===== src/rtl/irq_conditioner.sv =====
// N-channel input conditioner: sync, invert, debounce, rise detect, pending latch, masked irq.
// Latency in_async->stable = SYNC_STAGES+DEBOUNCE_CYCLES edges; rise_pulse/pending +1; irq +1 more.
module irq_conditioner #(
  parameter int CHANNELS        = 8,
  parameter int SYNC_STAGES     = 2,
  parameter int DEBOUNCE_CYCLES = 4
) (
  input  logic                clk,
  input  logic                nreset,
  input  logic [CHANNELS-1:0] in_async,
  input  logic [CHANNELS-1:0] invert,
  input  logic [CHANNELS-1:0] edge_mode,
  input  logic [CHANNELS-1:0] mask,
  input  logic [CHANNELS-1:0] ack,
  output logic [CHANNELS-1:0] stable,
  output logic [CHANNELS-1:0] rise_pulse,
  output logic [CHANNELS-1:0] pending,
  output logic                irq
);

  localparam int CW = $clog2(DEBOUNCE_CYCLES + 1);
  localparam logic [CW-1:0] CNT_LAST = CW'(DEBOUNCE_CYCLES - 1);

  logic [SYNC_STAGES-1:0][CHANNELS-1:0] sync_q;
  logic [CW-1:0]                        cnt_q [CHANNELS];
  logic [CHANNELS-1:0]                  cond;
  logic [CHANNELS-1:0]                  stable_d;
  logic [CHANNELS-1:0]                  rise_set;

  assign cond     = sync_q[SYNC_STAGES-1] ^ invert;
  assign rise_set = stable & ~stable_d;

  always_ff @(posedge clk or negedge nreset) begin
    if (!nreset) begin
      sync_q <= '0;
    end else begin
      sync_q[0] <= in_async;
      for (int k = 1; k < SYNC_STAGES; k++) begin
        sync_q[k] <= sync_q[k-1];
      end
    end
  end

  // Any sample matching stable restarts the count, so only an unbroken run flips it.
  always_ff @(posedge clk or negedge nreset) begin
    if (!nreset) begin
      stable <= '0;
      for (int i = 0; i < CHANNELS; i++) begin
        cnt_q[i] <= '0;
      end
    end else begin
      for (int i = 0; i < CHANNELS; i++) begin
        if (cond[i] == stable[i]) begin
          cnt_q[i] <= '0;
        end else if (cnt_q[i] == CNT_LAST) begin
          stable[i] <= cond[i];
          cnt_q[i]  <= '0;
        end else begin
          cnt_q[i] <= cnt_q[i] + 1'b1;
        end
      end
    end
  end

  // In edge mode a new rise beats a coincident ack.
  always_ff @(posedge clk or negedge nreset) begin
    if (!nreset) begin
      stable_d   <= '0;
      rise_pulse <= '0;
      pending    <= '0;
      irq        <= 1'b0;
    end else begin
      stable_d   <= stable;
      rise_pulse <= rise_set;
      pending    <= (edge_mode & ((pending & ~ack) | rise_set)) | (~edge_mode & stable);
      irq        <= |(pending & mask);
    end
  end

endmodule


===== config.mk =====
export PLATFORM = asap7
export DESIGN_NAME = irq_conditioner
export DESIGN_NICKNAME = d
export VERILOG_FILES = /design/src/rtl/irq_conditioner.sv
export SDC_FILE = /design/constraint.sdc
export NUM_CORES = 1
export LEC_CHECK = 0
export ABC_AREA = 1
export ABC_CLOCK_PERIOD_IN_PS = 120
export BUFFER_PORTS_ARGS = -buffer_cell BUFx2_ASAP7_75t_R
export CORE_ASPECT_RATIO = 0.6
export CORE_MARGIN = 2
export CORE_UTILIZATION = 30
export CORNER = BC
export CTS_CLUSTER_SIZE = 14
export DETAILED_ROUTE_END_ITERATION = 7
export PLACE_DENSITY = 0.56
export SYNTH_ARGS = -nofsm -noshare
export SYNTH_HDL_FRONTEND = slang
export SYNTH_SLANG_ARGS = --single-unit

===== constraint.sdc =====
# times in ps, capacitances in fF
create_clock -name clk -period 120 [get_ports clk]
set_input_delay 24 -clock clk [delete_from_list [all_inputs] [get_ports clk]]
set_output_delay 24 -clock clk [all_outputs]
set_load 10 [all_outputs]

# Yosys cells after proc, flatten, opt, wreduce, memory -nomap -nowiden
# Cells that the tools add are included.
# classes
add_sub_neg	8
n_eq_ne	16
muxes	16
bitwise	19
reduce_logical	9
# op_table
cell	count
two-way mux 3 bit	16
bitwise AND 8 bit	5
adder 3 x 1 -> 3 bit (second input constant)	8
equality test 3 x 2 -> 1 bit (second input constant)	8
NOT 8 bit	3
bitwise OR 8 bit	2
AND reduction 2 bit	8
equality test 1 bit	8
NOT 1 bit	8
OR reduction 8 bit	1
XOR 8 bit	1
# word_totals
regBits	73
output_inout_bits	25

# Logic depth before layout (Yosys ltp)
# Gate-level depths: netlist of the first run.
# logic_depth
ltp_word	5
ltp_mapped	4
mapped_depth_nobuf	4

# Worst setup path after synthesis of the first run
# Ideal clock, no wire load.
# synth_timing
path_kind	reg2reg
startpoint	reg stable[7]
endpoint	reg cnt_q[0] in the netlist's numbering
setup_time_ps	14.9
t_arrival_ps	108.0
required_time_ps	105.1
slack_ps	-2.9
stages_incl_launch_ff	4
path_buffers	0
path_cell_list	DFFASRHQNx1 > INVx2 > XOR2x2 > NOR2x1
# synth_via
elab_chain_len	2
# synth_lines
element	line	rtl
start: declaration	15	output logic [CHANNELS-1:0] stable,
start signal: indexed assignment	56	stable[i] <= cond[i];
equality test 1 bit	53	if (cond[i] == stable[i]) begin
two-way mux 3 bit	53	
end signal: indexed assignment	59	cnt_q[i] <= cnt_q[i] + 1'b1;
end: declaration	25	logic [CW-1:0] cnt_q [CHANNELS];
# No other way between the ends.
# A chain may end at the register's enable or synchronous reset.

# Final worst setup path of the first run
# layout_timing
startpoint	reg stable[5]
endpoint	out stable[5]
# No word-level cell between the ends.

==> results of run 1 <==
## tightest hold or removal path: cells and delay by family
family	cells	cell delay [ps]
compound gates	1	7
simple gates	2	13
buf+inv	2	16
## placed cells by master (no fill, tap or decap)
cell         instances
BUFx2               93
BUFx4f               2
INVx3                9
DFFASRHQNx1         73
TIEHIx1             73
BUFx4                9
OAI22x1              4
OR2x2                8
BUFx3               23
AO22x1               8
NAND2x1             25
XOR2x2               8
NOR2x1              50
BUFx6f              32
BUFx8                3
XNOR2x2              8
OAI21x1              8
XOR2x1               8
BUFx12               1
INVx1               49
## cell families after synthesis
family	Yosys count	share of synthesized area, %
buf+inv	57	5.92
xor+xnor	24	8.99
simple gates	83	16.5
compound gates	20	5.82
flops	73	62.7
other cells	1	0.0991
## Yosys cell counts
cell type | n | share of area, %
AO22x1 | 8 | 2.4
DFFASRHQNx1 | 73 | 63
INVx1 | 49 | 4.9
INVx2 | 8 | 1.1
NAND2x1 | 25 | 5.0
NOR2x1 | 50 | 9.9
OAI21x1 | 8 | 2.1
OAI22x1 | 4 | 1.3
OR2x2 | 8 | 1.6
TIEHIx1 | 1 | 0.099
XNOR2x2 | 8 | 2.9
XOR2x1 | 8 | 3.2
XOR2x2 | 8 | 2.9
## registers in the layout, summed over array words and instances, names as in the netlist
name        count
cnt_q          24
sync_q         16
pending         8
rise_pulse      8
stable          8
stable_d        8
irq             1
## path summary, 6_finish.rpt
path	from	endpoint	slack [ps]	cells after the start
setup / recovery	stable[5]	stable[5]	-30	2
hold / removal	mask[3]	irq	0.9	5
setup reg to reg	stable[7]	cnt_q[0]	-2	4
hold reg to reg	sync_q[2]	sync_q[10]	29	1
max in group asynchronous	nreset	cnt_q[13]	97	3
min in group asynchronous	nreset	irq	4	3
## report_power, final
part | leakage [nW] | internal (mW) | switching (mW)
clock network | 1.51 | 0.371 | 0.307
logic | 20.5 | 1.12 | 1.32
registers | 8.25 | 1.24 | 0.203
total | 30.3 | 2.73 | 1.83
## routing by layer
| metal | wire length (um) | track usage [%] | up-vias |
|---|---|---|---|
| M7 | 0 | 0 | - |
| M6 | 0 | 0 | 0 |
| M5 | 41 | 1.50 | 0 |
| M4 | 70 | 2.31 | 45 |
| M3 | 382 | 7.30 | 113 |
| M2 | 335 | 8.59 | 1516 |
| M1 | - | - | 1127 |
## through the flow
stage,std cells,utilization (%)
2_1_floorplan,330,-
5_1_grt,562,45.4
6_report,562,45.4
3_3_place_gp,469,38.3
4_1_cts,558,45.0
3_5_place_dp,469,38.3
## area by class of cell
type / count / area [um^2] / share of cell area, %
Sequential cell: 73 / 27.7 / 42.7
Multi-Input combinational cell: 127 / 13.8 / 21.3
Timing Repair Buffer: 148 / 13.5 / 20.9
Tie cell: 73 / 3.19 / 4.93
Inverter: 57 / 2.73 / 4.21
Tap cell: 68 / 1.98 / 3.06
Clock buffer: 15 / 1.82 / 2.81
Clock inverter: 1 / 0.0729 / 0.112
## what timing repair did
item                                    CTS  global route
gates resized for setup                  81             6
pin swaps                                 0            10
setup buffers                            23             6
endpoints found under the setup margin   25            49
hold buffers                             50             0
hold endpoints to repair                 35             0
==> impl_results.md, run 1 <==
* CTS Buf Count at 9
* Nets at 531
* Die Area at 263 um^2
* Mapped Avg Cell Area at 0.171 um^2
* Hold WS at 0.908 ps
* Post-synthesis sequential area ratio at 62.7%
* PnR worst setup slack at -29.6 ps
* Max cap viols at 0
* Final hold vios at 0
* Gpl congestion at 0.521
* Final Max Tran Viols at 0
* Top-Level Pins at 67
* Antenna diodes at 0
* Share of cells above drive strength 1 at 39.7%
* Worst VDD drop at 0.0217 V
* Root Driver: BUFx4
* Die Y at 13.4 um
* Synth unique cells at 13
* Worst path max stage delay at 50 ps
* Largest net degree at the start of global routing at 25
* CP max-delay cell: DFFASRHQNx1
* Starting Density at 30.9%
* Power Dens Cells at 70400 mW/mm^2
* H-tree Lvls at 3
* First-pass GRT wire length at 1350 um
* Final worst-path cycle share at 125%
* Port buffer count at 66
* Clk Latency, worst-skew pair at 46 ps
* DRT iter0 DRCs at 24
* Register bit total from synthesis at 73
* RSZ-0062 raised after global routing: true
* CP Cell Sequence: INVx3 > BUFx6f
* Buf/Inv on CP at 2
* Failing checks: negative setup slack
* Crit. End Element: primary output
* Final setup violation count at 29
* Die Width at 19.7 um
* Leakage Power at 30.3 nW
* Hold Crit Class: input pin to flop
* GRT Util Overall at 4.00%
* Crit path DAT at 126 ps
* Max_slew headroom at 88.3%
* Clock transition at path regs at 17 ps
* Remaining global-route overflow at 0
* Crit-path max FO at 2
* Core Region at 143 um^2
* DRC errors left at 0
* Routed Antenna Nets at 0
* Mapped Cells at 258
* Vias in the first global route at 2794
* Yosys synthesis warning count at 1
* Pwr Total at 4.56 mW
* Setup TNS at -588 ps
* Clk sinks at 73
* Top delay family on crit path: flip-flops
* Vias per inst at 4.98
* CTS max path bufs at 2
* Crit path time final at 150 ps
* Setup Crit Path Kind: flop to primary output
* Netlist area before placement at 44.1 um^2
* CTS tree: built
* Cell area after layout at 64.8 um^2
* Fmax achieved at 6680 MHz
* Actual slew at the worst max-slew pin at 37.6 ps
* Drt pass-1 iters at 4
* Row cnt at 34
* Area growth, synth to finish at 46.9%
* Final WL at 829 um
* Final HPWL DP at 602 um
* Vias at 2801
* Outcome: finished, violations left
* Critical Path Source Type: flop
* Filler cells at 709
* Setup Skew at 2.72 ps
* DP Worst Slack at 4.87 ps
* DR WL/cell at 1.48 um
* Required @ worst endpoint at 96 ps
* Dpl cell area at 54.7 um^2
No activity file was read; power rests on OpenSTA's default activity.
==> inputs of run 2 (changes only) <==
--- a/config.mk
+++ b/config.mk
@@ -7,8 +7,7 @@
 export LEC_CHECK = 0
 export ABC_AREA = 1
 export ABC_CLOCK_PERIOD_IN_PS = 120
-export BUFFER_PORTS_ARGS = -buffer_cell BUFx2_ASAP7_75t_R
-export CORE_ASPECT_RATIO = 0.6
+export BUFFER_PORTS_ARGS = -buffer_cell BUFx4_ASAP7_75t_R
 export CORE_MARGIN = 2
 export CORE_UTILIZATION = 30
 export CORNER = BC
==> impl_results.md, run 2 (synthesized netlist as in run 1, its figures left out) <==
* H-tree Lvls at 3
* Max cap viols at 0
* Crit. End Element: primary output
* Required @ worst endpoint at 96 ps
* CTS max path bufs at 2
* Antenna diodes at 0
* Port buffer count at 66
* Actual slew at the worst max-slew pin at 46.3 ps
* Gpl congestion at 0.530
* Routed Antenna Nets at 0
* Remaining global-route overflow at 0
* DR WL/cell at 1.44 um
* Finished Core Util at 46.7%
* Area growth, synth to finish at 51.4%
* Nets at 531
* Drt pass-1 iters at 4
* Starting Density at 30.8%
* Worst VDD drop at 0.0103 V
* Final HPWL DP at 603 um
* Power Dens Cells at 69500 mW/mm^2
* CTS Buf Count at 9
* Setup Crit Path Kind: flop to primary output
* Row cnt at 44
* Leakage Power at 32.0 nW
* GRT Util Overall at 4.10%
* DRT iter0 DRCs at 33
* Reg2reg setup slack at -2 ps
* Vias in the first global route at 2760
* Top-Level Pins at 67
* Share of cells above drive strength 1 at 39.7%
* First-pass GRT wire length at 1340 um
* Crit path time final at 153 ps
* Hold Crit Class: input pin to flop
* Die Area at 260 um^2
* Max_slew headroom at 85.5%
* Reg with most FFs: cnt_q
* Largest net degree at the start of global routing at 18
* Crit path DAT at 129 ps
* Final Max Tran Viols at 0
* CTS tree: built
* PnR worst setup slack at -32.6 ps
* Outcome: finished, violations left
* Clock transition at path regs at 16 ps
* Most frequent cells in the layout: DFFASRHQNx1 (73), TIEHIx1 (73), NOR2x1 (50), BUFx4 (50), INVx1 (49)
* Final hold vios at 0
* Die Width at 16.1 um
* Top flop regs: cnt_q x24, sync_q x16
* Core Region at 143 um^2
* Setup TNS at -607 ps
* Vias at 2840
* Max reg flops at 24
* DRC errors left at 0
* Final worst-path cycle share at 127%
* Fmax achieved at 6550 MHz
* Final WL at 837 um
* Clk sinks at 73
* Crit-path max FO at 5
* Vias per inst at 4.88
* Setup Skew at 2.71 ps
* RSZ-0062 raised after global routing: true
* Clk Latency, worst-skew pair at 47 ps
* Critical Path Source Type: flop
* Final setup violation count at 29
* Root Driver: BUFx4
* Hold WS at 2.15 ps
* Failing checks: negative setup slack
* Die Y at 16.1 um
==> run 2: cell count changes in the layout (fill, tap and decap cells not counted) <==
| cell | before | now |
|---|---|---|
| BUFx2 | 93 | 44 |
| BUFx4 | 9 | 50 |
| BUFx3 | 23 | 31 |
| BUFx6f | 32 | 35 |
| BUFx4f | 2 | 0 |
| BUFx8 | 3 | 1 |
| BUFx12 | 1 | 2 |
==> run 2: where the power goes <==
| group | internal [mW] | switching [mW] |
|---|---|---|
| sequential | 1.24 | 0.204 |
| clock | 0.363 | 0.304 |
| combinational | 1.21 | 1.33 |
==> run 2: critical path: stages, from the launching register on <==
cell and delay [ps]:
DFFASRHQNx1 50, INVx3 13, BUFx6f 18
==> run 2: layer usage <==
metal  global-route usage, %  wire (um)
M7                         0          0
M6                         0          0
M5                      2.46         56
M4                      1.99         64
M3                      7.47        390
M2                      8.34        325
==> run 2: worst paths after layout <==
kind	startpoint	to	cells after the start
worst max-delay path	stable[2]	stable[2]	2
worst min-delay path	ack[2]	pending[2]	3
worst max register to register	stable[2]	cnt_q[16]	4
worst min register to register	sync_q[1]	sync_q[9]	1
max in group asynchronous	nreset	pending[7]	3
min in group asynchronous	nreset	rise_pulse[5]	3
==> run 2: what timing repair did <==
action                     in CTS  in global routing
setup buffers                  20                 16
gates cloned                    0                  0
setup endpoints to repair      25                 44
gates resized for setup        55                 11
pin swaps                       0                 12
hold buffers                   40                  2
hold endpoints to repair       37                  2
==> run 2: cell type report <==
class | count | area (um^2)
multi-input cells | 127 | 13.8
well taps | 88 | 2.57
flip-flops and latches | 73 | 27.7
inverters | 57 | 2.73
fillers | 728 | 76.3
clock buffers | 15 | 1.78
repair buffers | 148 | 15.0
tie cells | 73 | 3.19
clock inverters | 1 | 0.0729
==> run 2: stage by stage <==
step | instances | setup WS (ps) | total power, mW | area (um^2)
global route | 582 | -39.1 | 4.80 | 66.8
floorplan | 330 | 1.36 | 2.93 | 47.4
CTS | 566 | -37.9 | 4.52 | 65.2
detailed placement | 490 | 4.88 | 3.42 | 57.4
global placement | 490 | 5.71 | 3.41 | 57.4
finish | 582 | -32.6 | 4.65 | 66.8
